Note: the PDK is modified. The flow below ran on ASAP7 with modified .lib files, in which the cells' delays, pin capacitances and power were randomly rescaled. The results are therefore not those of the original ASAP7. The other PDK files (.lef, .gds, wire RC) are unchanged.

--- src/rtl/dmem_lsu.sv ---
// Load/store unit: byte/half/word accesses onto a word-addressed memory, with read-modify-write for sub-word stores.
// Build option: define DMEM_LSU_ALIGN_CHECK_EN to flag misaligned/reserved requests instead of truncating them.
`ifndef WORD_WIDTH
`define WORD_WIDTH 32
`endif

module dmem_lsu #(
    parameter int W = `WORD_WIDTH
) (
    input  logic         clk,
    input  logic         rst,
    input  logic         req_valid,
    output logic         req_ready,
    input  logic         req_we,
    input  logic [1:0]   req_size,
    input  logic         req_signed,
    input  logic [W-1:0] req_addr,
    input  logic [W-1:0] req_wdata,
    output logic         resp_valid,
    output logic [W-1:0] resp_rdata,
    output logic         resp_err,
    output logic         mem_read_en,
    output logic [W-1:0] mem_read_addr,
    input  logic [W-1:0] mem_read_data,
    output logic         mem_write_en,
    output logic [W-1:0] mem_write_addr,
    output logic [W-1:0] mem_write_data
);

    typedef enum logic {
        IDLE  = 1'b0,
        WRITE = 1'b1
    } state_t;

    state_t       state_q, state_d;
    logic         resp_valid_q, resp_valid_d;
    logic         resp_err_q, resp_err_d;
    logic [W-1:0] resp_rdata_q, resp_rdata_d;
    logic [W-1:0] wr_addr_q, wr_addr_d;
    logic [W-1:0] wr_data_q, wr_data_d;

    logic         accept;
    logic         req_err;
    logic [1:0]   size_eff;
    logic [1:0]   lane_off;
    logic [W-1:0] addr_aligned;
    logic [W-1:0] lane_word;
    logic [W-1:0] load_data;
    logic [W-1:0] merged;
    logic         rd_en, wr_en;

    assign req_ready    = (state_q == IDLE);
    assign accept       = req_valid & req_ready;
    assign addr_aligned = {req_addr[W-1:2], 2'b00};

    // Decode the effective size and lane; without the check, bad requests collapse onto a natural boundary.
    always_comb begin
        size_eff = req_size;
        req_err  = 1'b0;
`ifdef DMEM_LSU_ALIGN_CHECK_EN
        req_err = (req_size == 2'b11) ||
                  ((req_size == 2'b01) && req_addr[0]) ||
                  ((req_size == 2'b10) && (req_addr[1:0] != 2'b00));
`else
        if (req_size == 2'b11) size_eff = 2'b10;
`endif
        lane_off = req_addr[1:0];
        case (size_eff)
            2'b01:   lane_off[0] = 1'b0;
            2'b10:   lane_off    = 2'b00;
            default: lane_off    = req_addr[1:0];
        endcase
    end

    always_comb begin
        lane_word = mem_read_data >> {lane_off, 3'b000};
        case (size_eff)
            2'b00:   load_data = {{(W-8){lane_word[7] & req_signed}}, lane_word[7:0]};
            2'b01:   load_data = {{(W-16){lane_word[15] & req_signed}}, lane_word[15:0]};
            default: load_data = mem_read_data;
        endcase
        merged = mem_read_data;
        if (size_eff == 2'b00)
            merged[{lane_off, 3'b000} +: 8] = req_wdata[7:0];
        else if (size_eff == 2'b01)
            merged[{lane_off, 3'b000} +: 16] = req_wdata[15:0];
    end

    always_comb begin
        state_d        = state_q;
        resp_valid_d   = 1'b0;
        resp_rdata_d   = resp_rdata_q;
        resp_err_d     = resp_err_q;
        wr_addr_d      = wr_addr_q;
        wr_data_d      = wr_data_q;
        rd_en          = 1'b0;
        wr_en          = 1'b0;
        mem_write_addr = addr_aligned;
        mem_write_data = req_wdata;
        case (state_q)
            IDLE: begin
                if (accept) begin
                    if (req_err) begin
                        resp_valid_d = 1'b1;
                        resp_err_d   = 1'b1;
                        resp_rdata_d = '0;
                    end else if (!req_we) begin
                        rd_en        = 1'b1;
                        resp_valid_d = 1'b1;
                        resp_err_d   = 1'b0;
                        resp_rdata_d = load_data;
                    end else if (size_eff[1]) begin
                        wr_en        = 1'b1;
                        resp_valid_d = 1'b1;
                        resp_err_d   = 1'b0;
                        resp_rdata_d = '0;
                    end else begin
                        rd_en     = 1'b1;
                        wr_addr_d = addr_aligned;
                        wr_data_d = merged;
                        state_d   = WRITE;
                    end
                end
            end
            WRITE: begin
                wr_en          = 1'b1;
                mem_write_addr = wr_addr_q;
                mem_write_data = wr_data_q;
                resp_valid_d   = 1'b1;
                resp_err_d     = 1'b0;
                resp_rdata_d   = '0;
                state_d        = IDLE;
            end
            default: state_d = IDLE;
        endcase
    end

    // Enables are gated by reset so nothing reaches memory while rst is low.
    assign mem_read_en   = rd_en & rst;
    assign mem_write_en  = wr_en & rst;
    assign mem_read_addr = addr_aligned;

    always_ff @(posedge clk or negedge rst) begin
        if (!rst) begin
            state_q      <= IDLE;
            resp_valid_q <= 1'b0;
            resp_err_q   <= 1'b0;
            resp_rdata_q <= '0;
            wr_addr_q    <= '0;
            wr_data_q    <= '0;
        end else begin
            state_q      <= state_d;
            resp_valid_q <= resp_valid_d;
            resp_err_q   <= resp_err_d;
            resp_rdata_q <= resp_rdata_d;
            wr_addr_q    <= wr_addr_d;
            wr_data_q    <= wr_data_d;
        end
    end

    assign resp_valid = resp_valid_q;
    assign resp_rdata = resp_rdata_q;
`ifdef DMEM_LSU_ALIGN_CHECK_EN
    assign resp_err = resp_err_q;
`else
    assign resp_err = 1'b0;
`endif

endmodule

--- config.mk ---
export PLATFORM = asap7
export DESIGN_NAME = dmem_lsu
export DESIGN_NICKNAME = d
export VERILOG_FILES = /design/src/rtl/dmem_lsu.sv
export SDC_FILE = /design/constraint.sdc
export NUM_CORES = 1
export LEC_CHECK = 0
export ABC_AREA = 1
export BUFFER_PORTS_ARGS = -buffer_cell BUFx2_ASAP7_75t_R
export CAP_MARGIN = 20
export CORE_MARGIN = 1
export CORE_UTILIZATION = 28
export CORNER = WC
export DETAILED_ROUTE_END_ITERATION = 10
export GPL_ROUTABILITY_DRIVEN = 1
export PLACE_DENSITY = 0.47
export SLEW_MARGIN = 40
export SYNTH_ARGS = -nofsm -noshare
export SYNTH_HDL_FRONTEND = slang
export SYNTH_SLANG_ARGS = --single-unit
export WC_NLDM_LIB_FILES = /design/modified/asap7sc7p5t_AO_RVT_SS_nldm_211120.lib /design/modified/asap7sc7p5t_INVBUF_RVT_SS_nldm_220122.lib /design/modified/asap7sc7p5t_OA_RVT_SS_nldm_211120.lib /design/modified/asap7sc7p5t_SIMPLE_RVT_SS_nldm_211120.lib /design/modified/asap7sc7p5t_SEQ_RVT_SS_nldm_220123.lib
--- constraint.sdc ---
# times in ps, capacitances in fF
create_clock -name clk -period 1550 [get_ports clk]
set_clock_uncertainty 20 [all_clocks]
set_input_delay 155 -clock clk [delete_from_list [all_inputs] [get_ports clk]]
set_output_delay 155 -clock clk [all_outputs]
set_load 5 [all_outputs]
--- asap7_excerpts/config.mk ---
# From asap7/config.mk (excerpt)
# The design's config.mk overrides what is set with ?=.
export DONT_USE_CELLS          = *x1p*_ASAP7* *xp*_ASAP7*
export DONT_USE_CELLS          += SDF* ICG*
export IO_PLACER_H             ?= M4
export IO_PLACER_V             ?= M5
export MIN_ROUTING_LAYER       ?= M2
export MIN_CLK_ROUTING_LAYER   ?= M4
export MAX_ROUTING_LAYER       ?= M7
--- asap7_excerpts/tech.lef ---
# From asap7/lef/asap7_tech_1x_201209.lef (excerpt)
LAYER M1
  TYPE ROUTING ;
  DIRECTION VERTICAL ;
  PITCH 0.036 ;
  WIDTH 0.018 ;
END M1
LAYER M2
  TYPE ROUTING ;
  DIRECTION HORIZONTAL ;
  WIDTH 0.018 ;
  PITCH 0.045 0.036 ;
END M2
LAYER M3
  TYPE ROUTING ;
  DIRECTION VERTICAL ;
  PITCH 0.036 ;
  WIDTH 0.018 ;
END M3
LAYER M4
  TYPE ROUTING ;
  DIRECTION HORIZONTAL ;
  PITCH 0.048 ;
  WIDTH 0.024 ;
END M4
LAYER M5
  TYPE ROUTING ;
  DIRECTION VERTICAL ;
  PITCH 0.048 ;
  WIDTH 0.024 ;
END M5
LAYER M6
  TYPE ROUTING ;
  DIRECTION HORIZONTAL ;
  PITCH 0.064 ;
  WIDTH 0.032 ;
END M6
LAYER M7
  TYPE ROUTING ;
  DIRECTION VERTICAL ;
  PITCH 0.064 ;
  WIDTH 0.032 ;
  TYPE ROUTING ;
  DIRECTION VERTICAL ;
END M7
# From asap7/lef/asap7sc7p5t_28_R_1x_220121a.lef (excerpt)
SITE asap7sc7p5t
  CLASS CORE ;
  SIZE 0.054 BY 0.270 ;
END asap7sc7p5t
--- asap7_excerpts/setRC.tcl ---
# From asap7/setRC.tcl (excerpt)
# kohm/um and fF/um, for estimates until the routed wires are extracted.
set_layer_rc -layer M2 -resistance 4.62311E-02 -capacitance 1.84542E-01
set_layer_rc -layer M3 -resistance 3.63251E-02 -capacitance 1.53955E-01
set_layer_rc -layer M4 -resistance 2.03083E-02 -capacitance 1.89434E-01
set_layer_rc -layer M5 -resistance 1.93005E-02 -capacitance 1.71593E-01
set_layer_rc -layer M6 -resistance 1.18619E-02 -capacitance 1.76146E-01
set_layer_rc -layer M7 -resistance 1.25311E-02 -capacitance 1.47030E-01
set_wire_rc -signal -resistance 3.23151E-02 -capacitance 1.73323E-01
set_wire_rc -clock -resistance 5.13971E-02 -capacitance 1.44549E-01
--- asap7_excerpts/modified/cells.lib ---
/* modified .lib: these are not the original PDK's values */
/* Excerpt of the modified library that the flow read. Cells: for some kinds of gate, the type with
   the most total area after synthesis (run 1). Some cells of the worst setup path after layout (run
   1) are included. Some of that path's arcs have their delay table, with only the index points near
   the path's slews and loads. Where several tables fit an arc's edges, the slowest sets its delay;
   tables that set no delay on this path are left out. The other tables are samples, cut to their
   first index points. All files have the units and conditions of the first. Everything else is left
   out. */
/* /design/modified/asap7sc7p5t_AO_RVT_SS_nldm_211120.lib (modified) */
library (asap7sc7p5t_AO_RVT_SS_nldm_211120) {
  delay_model : table_lookup;
  capacitive_load_unit (1,ff);
  leakage_power_unit : "1pW";
  time_unit : "1ps";
  voltage_unit : "1V";
  nom_voltage : 0.63;
  lu_table_template (delay_template_7x7_x1) {
    variable_1 : input_net_transition;
    variable_2 : total_output_net_capacitance;
  }
  power_lut_template (power_template_7x7_x1) {
    variable_1 : input_transition_time;
    variable_2 : total_output_net_capacitance;
  }
  cell (AO21x1_ASAP7_75t_R) {
    area : 0.08748;
    leakage_power () {
      value : 3239.01;
    }
    pin (Y) {
      direction : output;
      function : "(A1 * A2) + (B)";
      max_capacitance : 46.08;
      timing () {
        related_pin : "B";
        timing_sense : positive_unate;
        timing_type : combinational;
        when : "(!A1 * A2)";
        cell_fall (delay_template_7x7_x1) {
          index_1 ("40, 80, 160");
          index_2 ("0.72, 1.44, 2.88");
          values ( \
            "51.0935, 57.0733, 67.3406", \
            "59.8563, 66.2695, 76.9737", \
            "72.4607, 79.2094, 90.2721" \
          );
        }
      }
      internal_power () {
        related_pin : "B";
        when : "(!A1 * !A2)";
        rise_power (power_template_7x7_x1) {
          index_1 ("5, 10");
          index_2 ("0.72, 1.44, 2.88");
          values ( \
            "0.118071, 0.121945, 0.124905", \
            "0.114651, 0.118674, 0.121914" \
          );
        }
      }
    }
    pin (A1) {
      direction : input;
      capacitance : 0.555666;
      rise_capacitance : 0.555666;
      fall_capacitance : 0.547625;
    }
    pin (A2) {
      direction : input;
      capacitance : 0.570512;
      rise_capacitance : 0.570255;
      fall_capacitance : 0.570512;
    }
    pin (B) {
      direction : input;
      capacitance : 0.571472;
      rise_capacitance : 0.567368;
      fall_capacitance : 0.571472;
    }
  }
}
/* /design/modified/asap7sc7p5t_INVBUF_RVT_SS_nldm_220122.lib (modified) */
library (asap7sc7p5t_INVBUF_RVT_SS_nldm_211120) {
  lu_table_template (delay_template_7x7_x1) {
    variable_1 : input_net_transition;
    variable_2 : total_output_net_capacitance;
  }
  cell (BUFx10_ASAP7_75t_R) {
    area : 0.20412;
    pin (Y) {
      direction : output;
      function : "A";
      max_capacitance : 368.64;
      timing () {
        related_pin : "A";
        timing_sense : positive_unate;
        timing_type : combinational;
        cell_rise (delay_template_7x7_x1) {
          index_1 ("20, 40, 80");
          index_2 ("11.52, 23.04");
          values ( \
            "55.9336, 68.3241", \
            "66.6967, 78.9353", \
            "84.3377, 96.7889" \
          );
        }
      }
    }
    pin (A) {
      direction : input;
      capacitance : 1.33704;
      rise_capacitance : 1.33704;
      fall_capacitance : 1.33677;
    }
  }
  cell (BUFx2_ASAP7_75t_R) {
    area : 0.0729;
    leakage_power () {
      value : 2923.15;
    }
    pin (Y) {
      direction : output;
      function : "A";
      max_capacitance : 92.16;
    }
    pin (A) {
      direction : input;
      capacitance : 0.602735;
      rise_capacitance : 0.602735;
      fall_capacitance : 0.602586;
    }
  }
  cell (INVx1_ASAP7_75t_R) {
    area : 0.04374;
    leakage_power () {
      value : 777.874;
    }
    pin (Y) {
      direction : output;
      function : "!A";
      max_capacitance : 46.08;
      timing () {
        related_pin : "A";
        timing_sense : negative_unate;
        timing_type : combinational;
        cell_rise (delay_template_7x7_x1) {
          index_1 ("5, 10, 20");
          index_2 ("0.72, 1.44");
          values ( \
            "16.5932, 24.4209", \
            "19.5482, 27.4299", \
            "25.4007, 33.4481" \
          );
        }
      }
    }
    pin (A) {
      direction : input;
      capacitance : 0.578766;
      rise_capacitance : 0.578766;
      fall_capacitance : 0.578112;
    }
  }
}
/* /design/modified/asap7sc7p5t_OA_RVT_SS_nldm_211120.lib (modified) */
library (asap7sc7p5t_OA_RVT_SS_nldm_211120) {
  lu_table_template (delay_template_7x7_x1) {
    variable_1 : input_net_transition;
    variable_2 : total_output_net_capacitance;
  }
  cell (OAI21x1_ASAP7_75t_R) {
    area : 0.11664;
    leakage_power () {
      value : 2424.7;
    }
    pin (Y) {
      direction : output;
      function : "(!A1 * !A2) + (!B)";
      max_capacitance : 46.08;
      timing () {
        related_pin : "A1";
        timing_sense : negative_unate;
        timing_type : combinational;
        cell_rise (delay_template_7x7_x1) {
          index_1 ("5, 10, 20");
          index_2 ("0.72, 1.44");
          values ( \
            "24.1794, 31.6613", \
            "26.4366, 33.883", \
            "31.2774, 38.7426" \
          );
        }
      }
    }
    pin (A1) {
      direction : input;
      capacitance : 1.10022;
      rise_capacitance : 1.10022;
      fall_capacitance : 1.08977;
    }
    pin (A2) {
      direction : input;
      capacitance : 0.935573;
      rise_capacitance : 0.935573;
      fall_capacitance : 0.933574;
    }
    pin (B) {
      direction : input;
      capacitance : 1.24929;
      rise_capacitance : 1.2483;
      fall_capacitance : 1.24929;
    }
  }
}
/* /design/modified/asap7sc7p5t_SIMPLE_RVT_SS_nldm_211120.lib (modified) */
library (asap7sc7p5t_SIMPLE_RVT_SS_nldm_211120) {
  lu_table_template (delay_template_7x7_x1) {
    variable_1 : input_net_transition;
    variable_2 : total_output_net_capacitance;
  }
  power_lut_template (power_template_7x7_x1) {
    variable_1 : input_transition_time;
    variable_2 : total_output_net_capacitance;
  }
  cell (AND2x2_ASAP7_75t_R) {
    area : 0.08748;
    leakage_power () {
      value : 4155.57;
    }
    pin (Y) {
      direction : output;
      function : "(A * B)";
      max_capacitance : 92.16;
      timing () {
        related_pin : "A";
        timing_sense : positive_unate;
        timing_type : combinational;
        cell_rise (delay_template_7x7_x1) {
          index_1 ("5, 10");
          index_2 ("1.44, 2.88");
          values ( \
            "24.6485, 29.5908", \
            "25.8906, 30.8305" \
          );
        }
      }
    }
    pin (A) {
      direction : input;
      capacitance : 0.429596;
      rise_capacitance : 0.429596;
      fall_capacitance : 0.419668;
    }
    pin (B) {
      direction : input;
      capacitance : 0.470772;
      rise_capacitance : 0.470292;
      fall_capacitance : 0.470772;
    }
  }
  cell (NAND2x1_ASAP7_75t_R) {
    area : 0.08748;
    leakage_power () {
      value : 1091.29;
    }
    pin (Y) {
      direction : output;
      function : "(!A) + (!B)";
      max_capacitance : 46.08;
      timing () {
        related_pin : "A";
        timing_sense : negative_unate;
        timing_type : combinational;
        cell_rise (delay_template_7x7_x1) {
          index_1 ("5, 10");
          index_2 ("0.72, 1.44, 2.88");
          values ( \
            "20.3799, 26.8421, 39.4941", \
            "22.6184, 29.1361, 41.8407" \
          );
        }
      }
    }
    pin (A) {
      direction : input;
      capacitance : 0.887903;
      rise_capacitance : 0.887903;
      fall_capacitance : 0.856723;
    }
    pin (B) {
      direction : input;
      capacitance : 0.887466;
      rise_capacitance : 0.887378;
      fall_capacitance : 0.887466;
    }
  }
  cell (NOR2x1_ASAP7_75t_R) {
    area : 0.08748;
    leakage_power () {
      value : 1852.97;
    }
    pin (Y) {
      direction : output;
      function : "(!A * !B)";
      max_capacitance : 46.08;
      timing () {
        related_pin : "A";
        timing_sense : negative_unate;
        timing_type : combinational;
        cell_fall (delay_template_7x7_x1) {
          index_1 ("160, 320");
          index_2 ("0.72, 1.44, 2.88");
          values ( \
            "43.0525, 51.3083, 65.0922", \
            "60.7694, 71.9341, 90.6681" \
          );
        }
      }
      internal_power () {
        related_pin : "B";
        rise_power (power_template_7x7_x1) {
          index_1 ("5, 10, 20");
          index_2 ("0.72, 1.44, 2.88");
          values ( \
            "0.272176, 0.276137, 0.278312", \
            "0.264878, 0.26963, 0.273605", \
            "0.258991, 0.262857, 0.268791" \
          );
        }
      }
    }
    pin (A) {
      direction : input;
      capacitance : 0.930803;
      rise_capacitance : 0.903961;
      fall_capacitance : 0.930803;
    }
    pin (B) {
      direction : input;
      capacitance : 0.946097;
      rise_capacitance : 0.946097;
      fall_capacitance : 0.944392;
    }
  }
  cell (OR3x1_ASAP7_75t_R) {
    area : 0.08748;
    leakage_power () {
      value : 2415.5;
    }
    pin (Y) {
      direction : output;
      function : "(A) + (B) + (C)";
      max_capacitance : 46.08;
      timing () {
        related_pin : "A";
        timing_sense : positive_unate;
        timing_type : combinational;
        cell_rise (delay_template_7x7_x1) {
          index_1 ("5, 10, 20");
          index_2 ("0.72, 1.44, 2.88");
          values ( \
            "21.3684, 26.7817, 37.1549", \
            "23.3056, 28.7456, 39.1676", \
            "27.1688, 32.5799, 42.8835" \
          );
        }
      }
    }
    pin (A) {
      direction : input;
      capacitance : 0.669998;
      rise_capacitance : 0.669998;
      fall_capacitance : 0.669096;
    }
    pin (B) {
      direction : input;
      capacitance : 0.623302;
      rise_capacitance : 0.615257;
      fall_capacitance : 0.623302;
    }
    pin (C) {
      direction : input;
      capacitance : 0.623937;
      rise_capacitance : 0.613038;
      fall_capacitance : 0.623937;
    }
  }
  cell (TIEHIx1_ASAP7_75t_R) {
    area : 0.04374;
    leakage_power () {
      value : 1.96362;
    }
    pin (H) {
      direction : output;
      function : "1";
    }
  }
}
/* /design/modified/asap7sc7p5t_SEQ_RVT_SS_nldm_220123.lib (modified) */
library (asap7sc7p5t_SEQ_RVT_SS_nldm_220123) {
  lu_table_template (delay_template_7x7) {
    variable_1 : input_net_transition;
    variable_2 : total_output_net_capacitance;
  }
  power_lut_template (passive_power_template_7x1) {
    variable_1 : input_transition_time;
  }
  cell (DFFASRHQNx1_ASAP7_75t_R) {
    area : 0.37908;
    leakage_power () {
      value : 4885.36;
    }
    pin (QN) {
      direction : output;
      function : "IQN";
      max_capacitance : 46.08;
      timing () {
        related_pin : "CLK";
        timing_sense : non_unate;
        timing_type : rising_edge;
        cell_rise (delay_template_7x7) {
          index_1 ("40, 80");
          index_2 ("0.72, 1.44, 2.88");
          values ( \
            "143.3, 156.556, 178.524", \
            "161.065, 174.322, 196.294" \
          );
        }
      }
    }
    pin (CLK) {
      direction : input;
      capacitance : 0.516439;
      rise_capacitance : 0.516439;
      fall_capacitance : 0.515741;
      internal_power () {
        when : "(!D * !RESETN * !SETN * !QN)";
        rise_power (passive_power_template_7x1) {
          index_1 ("5, 10, 20");
          values ( \
            "0.267458, 0.265477, 0.26234" \
          );
        }
      }
    }
    pin (D) {
      direction : input;
      capacitance : 0.628095;
      rise_capacitance : 0.628095;
      fall_capacitance : 0.620815;
    }
    pin (RESETN) {
      direction : input;
      capacitance : 0.83779;
      rise_capacitance : 0.83779;
      fall_capacitance : 0.834269;
    }
    pin (SETN) {
      direction : input;
      capacitance : 1.22143;
      rise_capacitance : 1.22143;
      fall_capacitance : 1.22082;
    }
    ff (IQN,IQNN) {
      clear : "!SETN";
      clocked_on : "CLK";
      next_state : "!D";
      preset : "!RESETN";
    }
  }
}
Results with the modified .lib:
Use of the excerpt's cells after synthesis (run 1)

Cells by type:

| library cell                  | number | total area (um2) |
|---|---|---|
| DFFASRHQNx1                   | 96     | 36.392 |
| NOR2x1                        | 153    | 13.384 |
| AO21x1                        | 98     | 8.573 |
| BUFx2                         | 74     | 5.395 |
| OAI21x1                       | 37     | 4.316 |
| AND2x2                        | 47     | 4.112 |
| NAND2x1                       | 45     | 3.937 |
| INVx1                         | 73     | 3.193 |
| OR3x1                         | 12     | 1.050 |
| TIEHIx1                       | 1      | 0.044 |
| types not in the excerpt (22) | 202    | 24.684 |
| total                         | 838    | 105.078 |

Cell delays on the worst setup path of the routed design (run 1)

Loads are pin plus wire capacitance. Wire resistance can move a delay away from a plain table lookup.

Path kind: reg-to-output
Clock arrival at the launching flip-flop: 159.9 ps

Arcs:

| library cell | pins      | transitions  | input wire delay (ps) | input transition (ps) | output load (fF) | arc delay (ps) |
|---|---|---|---|---|---|---|
| DFFASRHQNx1  | CLK -> QN | rise -> rise | 0.0                   | 70.5                  | 1.31             | 167.7 |
| BUFx5        | A -> Y    | rise -> rise | 0.1                   | 63.8                  | 7.51             | 81.8 |
| BUFx6f       | A -> Y    | rise -> rise | 1.8                   | 47.6                  | 11.31            | 65.3 |
| BUFx10       | A -> Y    | rise -> rise | 0.7                   | 50.3                  | 14.54            | 72.5 |
| BUFx4        | A -> Y    | rise -> rise | 5.3                   | 50.4                  | 27.46            | 133.4 |
| NOR2x1       | A -> Y    | rise -> fall | 6.8                   | 166.4                 | 0.64             | 42.8 |
| AO21x1       | B -> Y    | fall -> fall | 0.0                   | 41.7                  | 0.66             | 50.9 |
| BUFx2        | A -> Y    | fall -> fall | 0.0                   | 23.0                  | 5.34             | 66.4 |

Arrival time: 856.4 ps
Data required time: 1,375.0 ps
Setup slack: 518.6 ps

Results with the modified .lib:
==> results of run 1 <==
[per-layer routing]
layer	part of all wire, %	routed length (microns)	global-route usage (%)	up-vias
M4	7.0	216	2.41	164
M1	-	-	-	3228
M2	42	1280	19.2	4618
M5	5.2	159	2.71	0
M6	0	0	0	0
M3	46	1420	15.4	447
M7	0	0	0	-
[cell families after synthesis]
family                 synth area share (%)
flip-flops                             34.6
AO/OA/AOI/OAI                          24.8
buffers and inverters                  10.9
AND/OR/NAND/NOR                        29.6
other                                0.0833
[registers in the layout (all words and copies together), names as in the netlist]
register,count
resp_rdata,32
wr_data_q,32
wr_addr_q,30
resp_valid,1
state_q,1
[synth_stat cells (all sizes together) (2+ instances only)]
| master | n |
|---|---|
| AOI21 | 44 |
| INV | 78 |
| NAND2 | 47 |
| NOR2 | 156 |
| OA21 | 29 |
| NOR3 | 31 |
| AND2 | 48 |
| OAI21 | 37 |
| AOI22 | 19 |
| OR2 | 3 |
| BUF | 94 |
| OAI22 | 2 |
| AO21 | 98 |
| DFFASRHQN | 96 |
| AO221 | 7 |
| OR3 | 12 |
| AND3 | 27 |
| AO22 | 7 |
[what timing repair did]
item,4_1_cts,5_1_grt
setup endpoints to repair,0,0
hold buffers,32,4
hold endpoints to repair,73,4
[critical path: stages, from the launching register on]
cell and delay [ps]:
DFFASRHQNx1 168, BUFx5 82, BUFx6f 65, BUFx10 73
BUFx4 133, NOR2x1 43, AO21x1 51, BUFx2 66
[stage by stage]
| step | power [uW] | instances | utilization, % | setup WS [ps] |
|---|---|---|---|---|
| after floorplan | 142 | 937 | - | 818 |
| after global placement | 163 | 1230 | 33.4 | 510 |
| after detailed placement | 164 | 1242 | 33.9 | 619 |
| after CTS | 208 | 1290 | 35.1 | 480 |
| after global routing | 215 | 1300 | 35.6 | 469 |
| final | 207 | 1300 | 35.6 | 519 |
[power breakdown]
part	leakage (uW)	internal (uW)	switching (uW)
registers	0.267	72.7	7.50
clock network	0.0385	19.4	22.9
logic	1.75	41.7	41.1
total	2.05	134	71.5
[worst paths after layout]
check / endpoint / slack [ps] / from / depth (start not counted)
worst max-delay path: mem_write_addr[17] / 519 / state_q / 7
worst min-delay path: wr_data_q[3] / 14 / mem_read_data[3] / 3
worst max register to register: wr_data_q[4] / 785 / state_q / 8
worst min register to register: wr_data_q[0] / 119 / wr_data_q[0] / 1
max in group asynchronous: wr_addr_q[6] / 1195 / rst / 6
min in group asynchronous: resp_rdata[14] / 18 / rst / 3
[final cells by class]
cell class	count	area share (%)
tie cells	101	3.35
clock buffers	10	0.894
flip-flops and latches	96	27.6
multi-input cells	568	43.3
inverters	78	2.69
well taps	142	3.14
clock inverters	6	0.486
repair buffers	299	18.6
==> qor.csv, run 1 <==
metric;value;unit
synth_ff_type;DFFASRHQNx1;
remaining_drc_errors;0;
netlist_top_cells_area;DFFASRHQNx1 35%, NOR2x1 13%, AO21x1 8.2%, BUFx2 5.1%, AOI21x1 4.9%;
grt_overflow;0;
drtIter0Drc;180;
die_h;21.4;microns
dieArea;457;sq um
register_area;36.4;sq um
clkTransAtPathRegs;71;ps
post-route-period-util;66.5;%
via_per_inst;6.51;
clock-sinks;96;
multi_input_area;57.2;sq um
antenna_left;0;
p_per_area;1570;nW/um^2
status;finished clean;
avgSynthCellArea;0.125;sq um
synthesis.instances;838;
cts_buffers;9;
layout_commonest_cell;BUFx2;
insertion_delay;160;ps
grt_max_degree;62;
final_cell_mix;269 x BUFx2, 153 x NOR2x1, 98 x AO21x1;
leakage;2.05;uW
seq_area_frac_synth;34.6;%
slew_violations;0;
yosysWarningCount;1;
hold_viol_final;0;
io_pins;236;
holdCritPathClass;primary input to flip-flop;
yosysTopAreaCellShare;34.6;%
clockRootBuffer;BUFx4;
dr.pass1.iters;4;
dr_total_vias;8457;
grtUsageTotal;8.10;%
rows;71;
area_delta_synth_final;25.7;%
cp.arrival;856;ps
port_buffers;230;
crit_type;flip-flop to primary output;
cts_tree;done;
grt_setup_unrepaired;false;
grt_pass1_vias;7792;
yosysUniqueCellTypes;32;
ys_seq_elements;96;
fp.coreArea;371;sq um
irDropWorstVdd;0.388;mV
wirelength;3070;microns
die_w;21.4;microns
final.setup.tns;0;ps
cp_max_fo;34;
fillers;1949;
final_area;132;sq um
async_reset_ff_share;100;%
slew_headroom;42.2;%
hpwl;2380;microns
end_kind;primary output;
final_nets;1256;
syn-cell-area;105;sq um
drv_cap;0;
diodes;0;
detail_route.wl_per_cell;2.36;microns
place_area;126;sq um
drive_gt1_share;35.1;%
cts_setup_buffers;0;
gp_routability_congestion;0.552;
initial_core_util;28.4;%
tightest_slew;185;ps
htree_levels;3;
clock_path_buffers;2;
fmax;0.970;GHz
grt_pass1_wl;4570;microns
crit_required;1375;ps
start_kind;flip-flop;
hold_slack;13.8;ps
setup_viol;0;
layout_min_cycle_time;1031;ps
synth_top_cell_by_area;DFFASRHQNx1;
No activity file was read; power rests on OpenSTA's default activity.
==> inputs of run 2 (changes only) <==
- PLACE_DENSITY: 0.47 -> 0.48
- clock period: 1550 -> 825 ps (I/O delays scaled with it)
Results with the modified .lib:
==> run 2 against run 1 <==
Against the previous run:
- sequential share of layout area down 3.2 points
- the run now ends with setup timing unresolved
- critical endpoint is now mem_write_data[8]
- worst setup slack worse by 560 ps
- count of clock-buffer cells in the layout unchanged
==> qor.csv, run 2 (synthesis gave the netlist of run 1 again) <==
metric;value;unit;change
status;finished, violations left;;
violations;setup timing;;
clock-sinks;96;;unchanged
fin_util;40.3;%;+4.7 points
drv_cap;0;;unchanged
place_area;127;sq um;+0.77%
slew_headroom;43.9;%;+1.8 points
end_kind;primary output;;
power.total;425;uW;+110%
min_path_cells;5;;+2
cp.arrival;762;ps;-95 ps
dieArea;457;sq um;unchanged
dr_total_vias;9456;;+12%
irDropWorstVdd;0.842;mV;+120%
final_nets;1434;;+14%
clock_path_buffers;2;;unchanged
final_area;149;sq um;+13%
cp_max_fo;8;;-76%
cts_buffers;9;;unchanged
final_cell_mix;376 x BUFx2, 141 x NOR2x1, 98 x AO21x1;;
die_w;21.4;microns;unchanged
fp.coreArea;371;sq um;unchanged
htree_levels;3;;unchanged
pre_cts_ws;107;ps;-512 ps
port_buffers;230;;unchanged
slew_violations;0;;unchanged
clockRootBuffer;BUFx4;;
die_h;21.4;microns;unchanged
crit_slowest_cell;DFFASRHQNx1;;
finalWorstSetupSlack;-39.4;ps;-558 ps
drt-m2-wl;1380;microns;+7.4%
detail_route.wl_per_cell;2.30;microns;-2.9%
layout_min_cycle_time;864;ps;
io_pins;236;;unchanged
switchingPower;143;uW;+100%
via_per_inst;6.40;;-1.7%
crit_required;723;ps;-652 ps
leakage;2.52;uW;+23%
initial_core_util;28.4;%;unchanged
hold_viol_final;0;;unchanged
drive_gt1_share;44.6;%;+9.5 points
grt_overflow;0;;unchanged
setup_viol;55;;+55
clkTransAtPathRegs;74;ps;+3 ps
start_kind;flip-flop;;
diodes;0;;unchanged
insertion_delay;165;ps;+5 ps
p_clk_share;19.0;%;-1.4 points
min_from;mem_read_data[24];;
dr_wl_m3;1640;microns;+16%
rr_endpoint;wr_data_q[2];;
layout_commonest_cell;BUFx2;;
gp_routability_congestion;0.574;;+4.1%
wirelength;3390;microns;+10%
rr_startpoint;state_q;;
internal-power;280;uW;+110%
path_cells;BUFx24, BUFx24, BUFx24, NOR2x2, AO21x1, BUFx3;;
p_per_area;2850;nW/um^2;+81%
hpwl;2380;microns;+0.24%
cts_tree;done;;
post-route-period-util;105;%;
holdCritPathClass;primary input to flip-flop;;
r2r_slack;65;ps;-720 ps
ff2ff_path_depth;8;;unchanged
rows;71;;unchanged
antenna_left;0;;unchanged
drtIter0Drc;159;;-12%
fmax;1.16;GHz;
final.setup.tns;-948;ps;-948 ps
p_seq_share;35.6;%;-3.2 points
grt_pass1_vias;8755;;+12%
tightest_slew;179;ps;-5.63 ps
combPwrFrac;45.3;%;+4.5 points
grt_setup_unrepaired;true;;
grt_pass1_wl;4830;microns;+5.7%
grt_max_degree;125;;+100%
crit_top_cell;BUFx24;;
min_to;resp_rdata[24];;
dr.pass1.iters;4;;unchanged
m4_length;207;microns;-4.2%
area_delta_synth_final;42.1;%;
cp_slowest_stage_delay;210;ps;+43 ps
swShare;33.7;%;-0.83 points
grtUsageTotal;8.54;%;+0.44 points
remaining_drc_errors;0;;unchanged
crit_type;flip-flop to primary output;;
-- run 2: cell count changes in the layout (fill, tap and decap cells not counted), sizes merged --
cell / before / now
BUF: 309 / 487
-- run 2: layer usage --
metal / vias up / share of wire, % / track usage [%]
M1: 3584 / - / -
M2: 5197 / 41 / 19.6
M3: 501 / 48 / 17.0
M4: 174 / 6.1 / 2.04
M5: 0 / 5.0 / 3.01
M6: 0 / 0 / 0
M7: - / 0 / 0
-- run 2: worst max path at each step --
stage | start | end | slack [ps] | depth (start not counted)
floorplan | state_q | wr_data_q[0] | 115 | 8
global placement | req_size[0] | resp_rdata[11] | 109 | 9
detailed placement | req_size[0] | resp_rdata[25] | 107 | 11
CTS | state_q | mem_write_data[8] | 9 | 4
global route | state_q | mem_write_data[11] | -70 | 6
finish | state_q | mem_write_data[8] | -39 | 6
-- run 2: worst max-delay path: cells and delay by family (launching register included) --
family / cells / cell delay, ps
AOI/OAI and AO/OA: 1 / 44
buffers and inverters: 4 / 307
DFF: 1 / 210
and+or+nand+nor: 1 / 18
-- run 2: timing repair --
action                     4_1_cts  5_1_grt
pin swaps                        0        1
hold buffers                   181        9
setup endpoints to repair       48       59
cloned                           0       10
hold endpoints to repair       139        9
setup buffers                    1       11
-- run 2: cell type report --
class / instances / area [sq um]
tie cells: 101 / 4.42
multi-input cells: 568 / 57.9
fillers: 1965 / 221
clock inverters: 6 / 0.642
inverters: 78 / 3.56
clock buffers: 10 / 1.18
flip-flops and latches: 96 / 36.4
well taps: 142 / 4.14
repair buffers: 477 / 41.1
-- run 2: power by group through the flow --
stage | sequential (uW) | combinational, uW | clock [uW]
2_1_floorplan | 152 | 113 | 0
4_1_cts | 151 | 181 | 82.7
3_5_place_dp | 154 | 154 | 0
5_1_grt | 153 | 200 | 85.9
6_report | 152 | 193 | 80.8
3_3_place_gp | 154 | 151 | 0
-- run 2: metrics by stage --
step | cells | hold WS, ps
after CTS | 1446 | 0.210
after detailed placement | 1248 | 83.5
after floorplan | 937 | 16.5
after global routing | 1478 | 0.182
after global placement | 1232 | 84.5
final | 1478 | 17.6
==> inputs of run 3 (changes only) <==
==> constraint.sdc (replaced) <==
# times in ps, capacitances in fF
create_clock -name clk -period 825 [get_ports clk]
set_clock_uncertainty 20 [all_clocks]
set_input_delay 123.75 -clock clk [delete_from_list [all_inputs] [get_ports clk]]
set_output_delay 123.75 -clock clk [all_outputs]
set_load 5 [all_outputs]
Results with the modified .lib:
==> run 3 against run 2 <==
Against the previous run:
- the flow still finishes with violations (setup timing)
- fmax increased by 2.9%
- cell count decreased by 7.3%
- first-iteration DRC count decreased by 2.5%
- sequential power about the same
- largest cell class unchanged
- largest power group unchanged
==> qor.csv, run 3 (synthesis gave the netlist of run 1 again) <==
metric;value;unit;change
status;finished, violations left;;
violations;setup timing;;
irDropWorstVdd;0.805;mV;-4.4%
io_pins;236;;unchanged
startpoint;state_q;;
clock_path_buffers;2;;unchanged
grtUsageTotal;8.56;%;+0.026 points
rows;71;;unchanged
insertion_delay;161;ps;-4 ps
initial_core_util;28.4;%;unchanged
final_nets;1326;;-7.5%
end_kind;primary output;;
power.total;401;uW;-5.6%
start_kind;flip-flop;;
place_area;127;sq um;-0.17%
slew_violations;0;;unchanged
area_delta_synth_final;33.4;%;
rr_startpoint;state_q;;
leakage;2.30;uW;-8.9%
wirelength;3280;microns;-3.4%
cts_buffers;9;;unchanged
detail_route.wl_per_cell;2.39;microns;+4.2%
m4_length;224;microns;+8.2%
drtIter0Drc;155;;-2.5%
layout_min_cycle_time;840;ps;-24.7 ps
hold_viol_final;0;;unchanged
dr.pass1.iters;4;;unchanged
min_path_cells;4;;-1
fmax;1.19;GHz;+2.9%
clkTransAtPathRegs;68;ps;-5 ps
gp_routability_congestion;0.561;;-2.4%
hpwl;2420;microns;+1.7%
clock-sinks;96;;unchanged
grt_pass1_vias;8341;;-4.7%
crit_type;flip-flop to primary output;;
remaining_drc_errors;0;;unchanged
dr_total_vias;9004;;-4.8%
ff2ff_path_depth;9;;+1
port_buffers;230;;unchanged
drt-m2-wl;1330;microns;-3.3%
grt_setup_unrepaired;true;;
final_area;140;sq um;-6.2%
dieArea;457;sq um;unchanged
slew_headroom;45.1;%;+1.2 points
setup_viol;38;;-31%
die_w;21.4;microns;unchanged
cts_tree;done;;
min_from;mem_read_data[22];;
post-route-period-util;102;%;-3.0 points
tightest_slew;176;ps;-3.90 ps
dr_wl_m3;1540;microns;-6.1%
drv_cap;0;;unchanged
cp_max_fo;4;;-4
clockRootBuffer;BUFx4;;
via_per_inst;6.57;;+2.7%
holdCritPathClass;primary input to flip-flop;;
cp.arrival;696;ps;-66 ps
grt_pass1_wl;4780;microns;-0.99%
die_h;21.4;microns;unchanged
p_per_area;2860;nW/um^2;+0.56%
grt_overflow;0;;unchanged
finalWorstSetupSlack;-14.8;ps;+24.7 ps
fp.coreArea;371;sq um;unchanged
grt_max_degree;56;;-55%
crit_required;681;ps;-41 ps
final_cell_mix;279 x BUFx2, 144 x NOR2x1, 98 x AO21x1;;
drive_gt1_share;39.5;%;-5.1 points
diodes;0;;unchanged
htree_levels;3;;unchanged
antenna_left;0;;unchanged
fillers;1941;;-1.2%
layout_commonest_cell;BUFx2;;
## run 3: cell count changes in the layout (fill, tap and decap cells not counted), moves of 3 or more
| cell | delta |
|---|---|
| BUFx3 | -11 |
| BUFx6f | +7 |
| NOR2x2 | -3 |
| NOR2x1 | +3 |
| INVx2 | +3 |
| BUFx2 | -97 |
## run 3: report_power, final
group	switching [uW]	leakage, uW	total [uW]	internal [uW]
registers	14.5	0.267	151	137
logic	80.3	2.00	173	90.8
clock network	42.0	0.0361	76.7	34.7
total	137	2.30	401	262
## run 3: timing repair
item	CTS	global route
setup endpoints to repair	44	66
pin swaps	1	1
gates cloned	4	3
setup buffers	5	1
hold endpoints to repair	92	33
hold buffers	83	11
## run 3: critical path, stage by stage (launching register included)
cell and delay [ps]:
DFFASRHQNx1 215, BUFx3 89, BUFx6f 53, AND2x4 29
OA211x2 93, BUFx6f 56
## run 3: metal layers
metal / part of all wire (%) / vias up / global-route usage [%]
M3: 47 / 487 / 16.7
M4: 6.8 / 175 / 2.47
M1: - / 3368 / -
M2: 41 / 4974 / 19.6
M5: 5.6 / 0 / 3.12
M7: 0 / - / 0
M6: 0 / 0 / 0
## run 3: final timing paths
kind	to	slack (ps)
max in group asynchronous	resp_rdata[1]	418
min in group asynchronous	wr_addr_q[8]	16
worst min-delay path	resp_rdata[22]	15
worst max register to register	wr_data_q[31]	29
worst min register to register	wr_data_q[29]	120
worst max-delay path	mem_read_en	-15
## run 3: final cells by class
| cell class | instances | area, sq um | share of cell area [%] |
|---|---|---|---|
| tie cells | 101 | 4.42 | 3.15 |
| multi-input cells | 568 | 57.8 | 41.2 |
| clock buffers | 10 | 1.18 | 0.843 |
| flip-flops and latches | 96 | 36.4 | 26.0 |
| well taps | 142 | 4.14 | 2.95 |
| clock inverters | 6 | 0.335 | 0.239 |
| inverters | 78 | 3.56 | 2.54 |
| repair buffers | 369 | 32.4 | 23.1 |
## run 3: through the flow
stage / worst slack, ps / TNS, ps / utilization [%] / hold slack (ps) / cells
finish: -14.8 / -284 / 37.8 / 15.3 / 1370
global route: -48.0 / -2069 / 37.8 / 0.391 / 1370
CTS: -25.4 / -766 / 36.9 / 0.540 / 1352
detailed placement: 77.5 / 0 / 34.1 / 121 / 1244
global placement: 87.5 / 0 / 33.7 / 121 / 1236
floorplan: 115 / 0 / - / 57.7 / 937
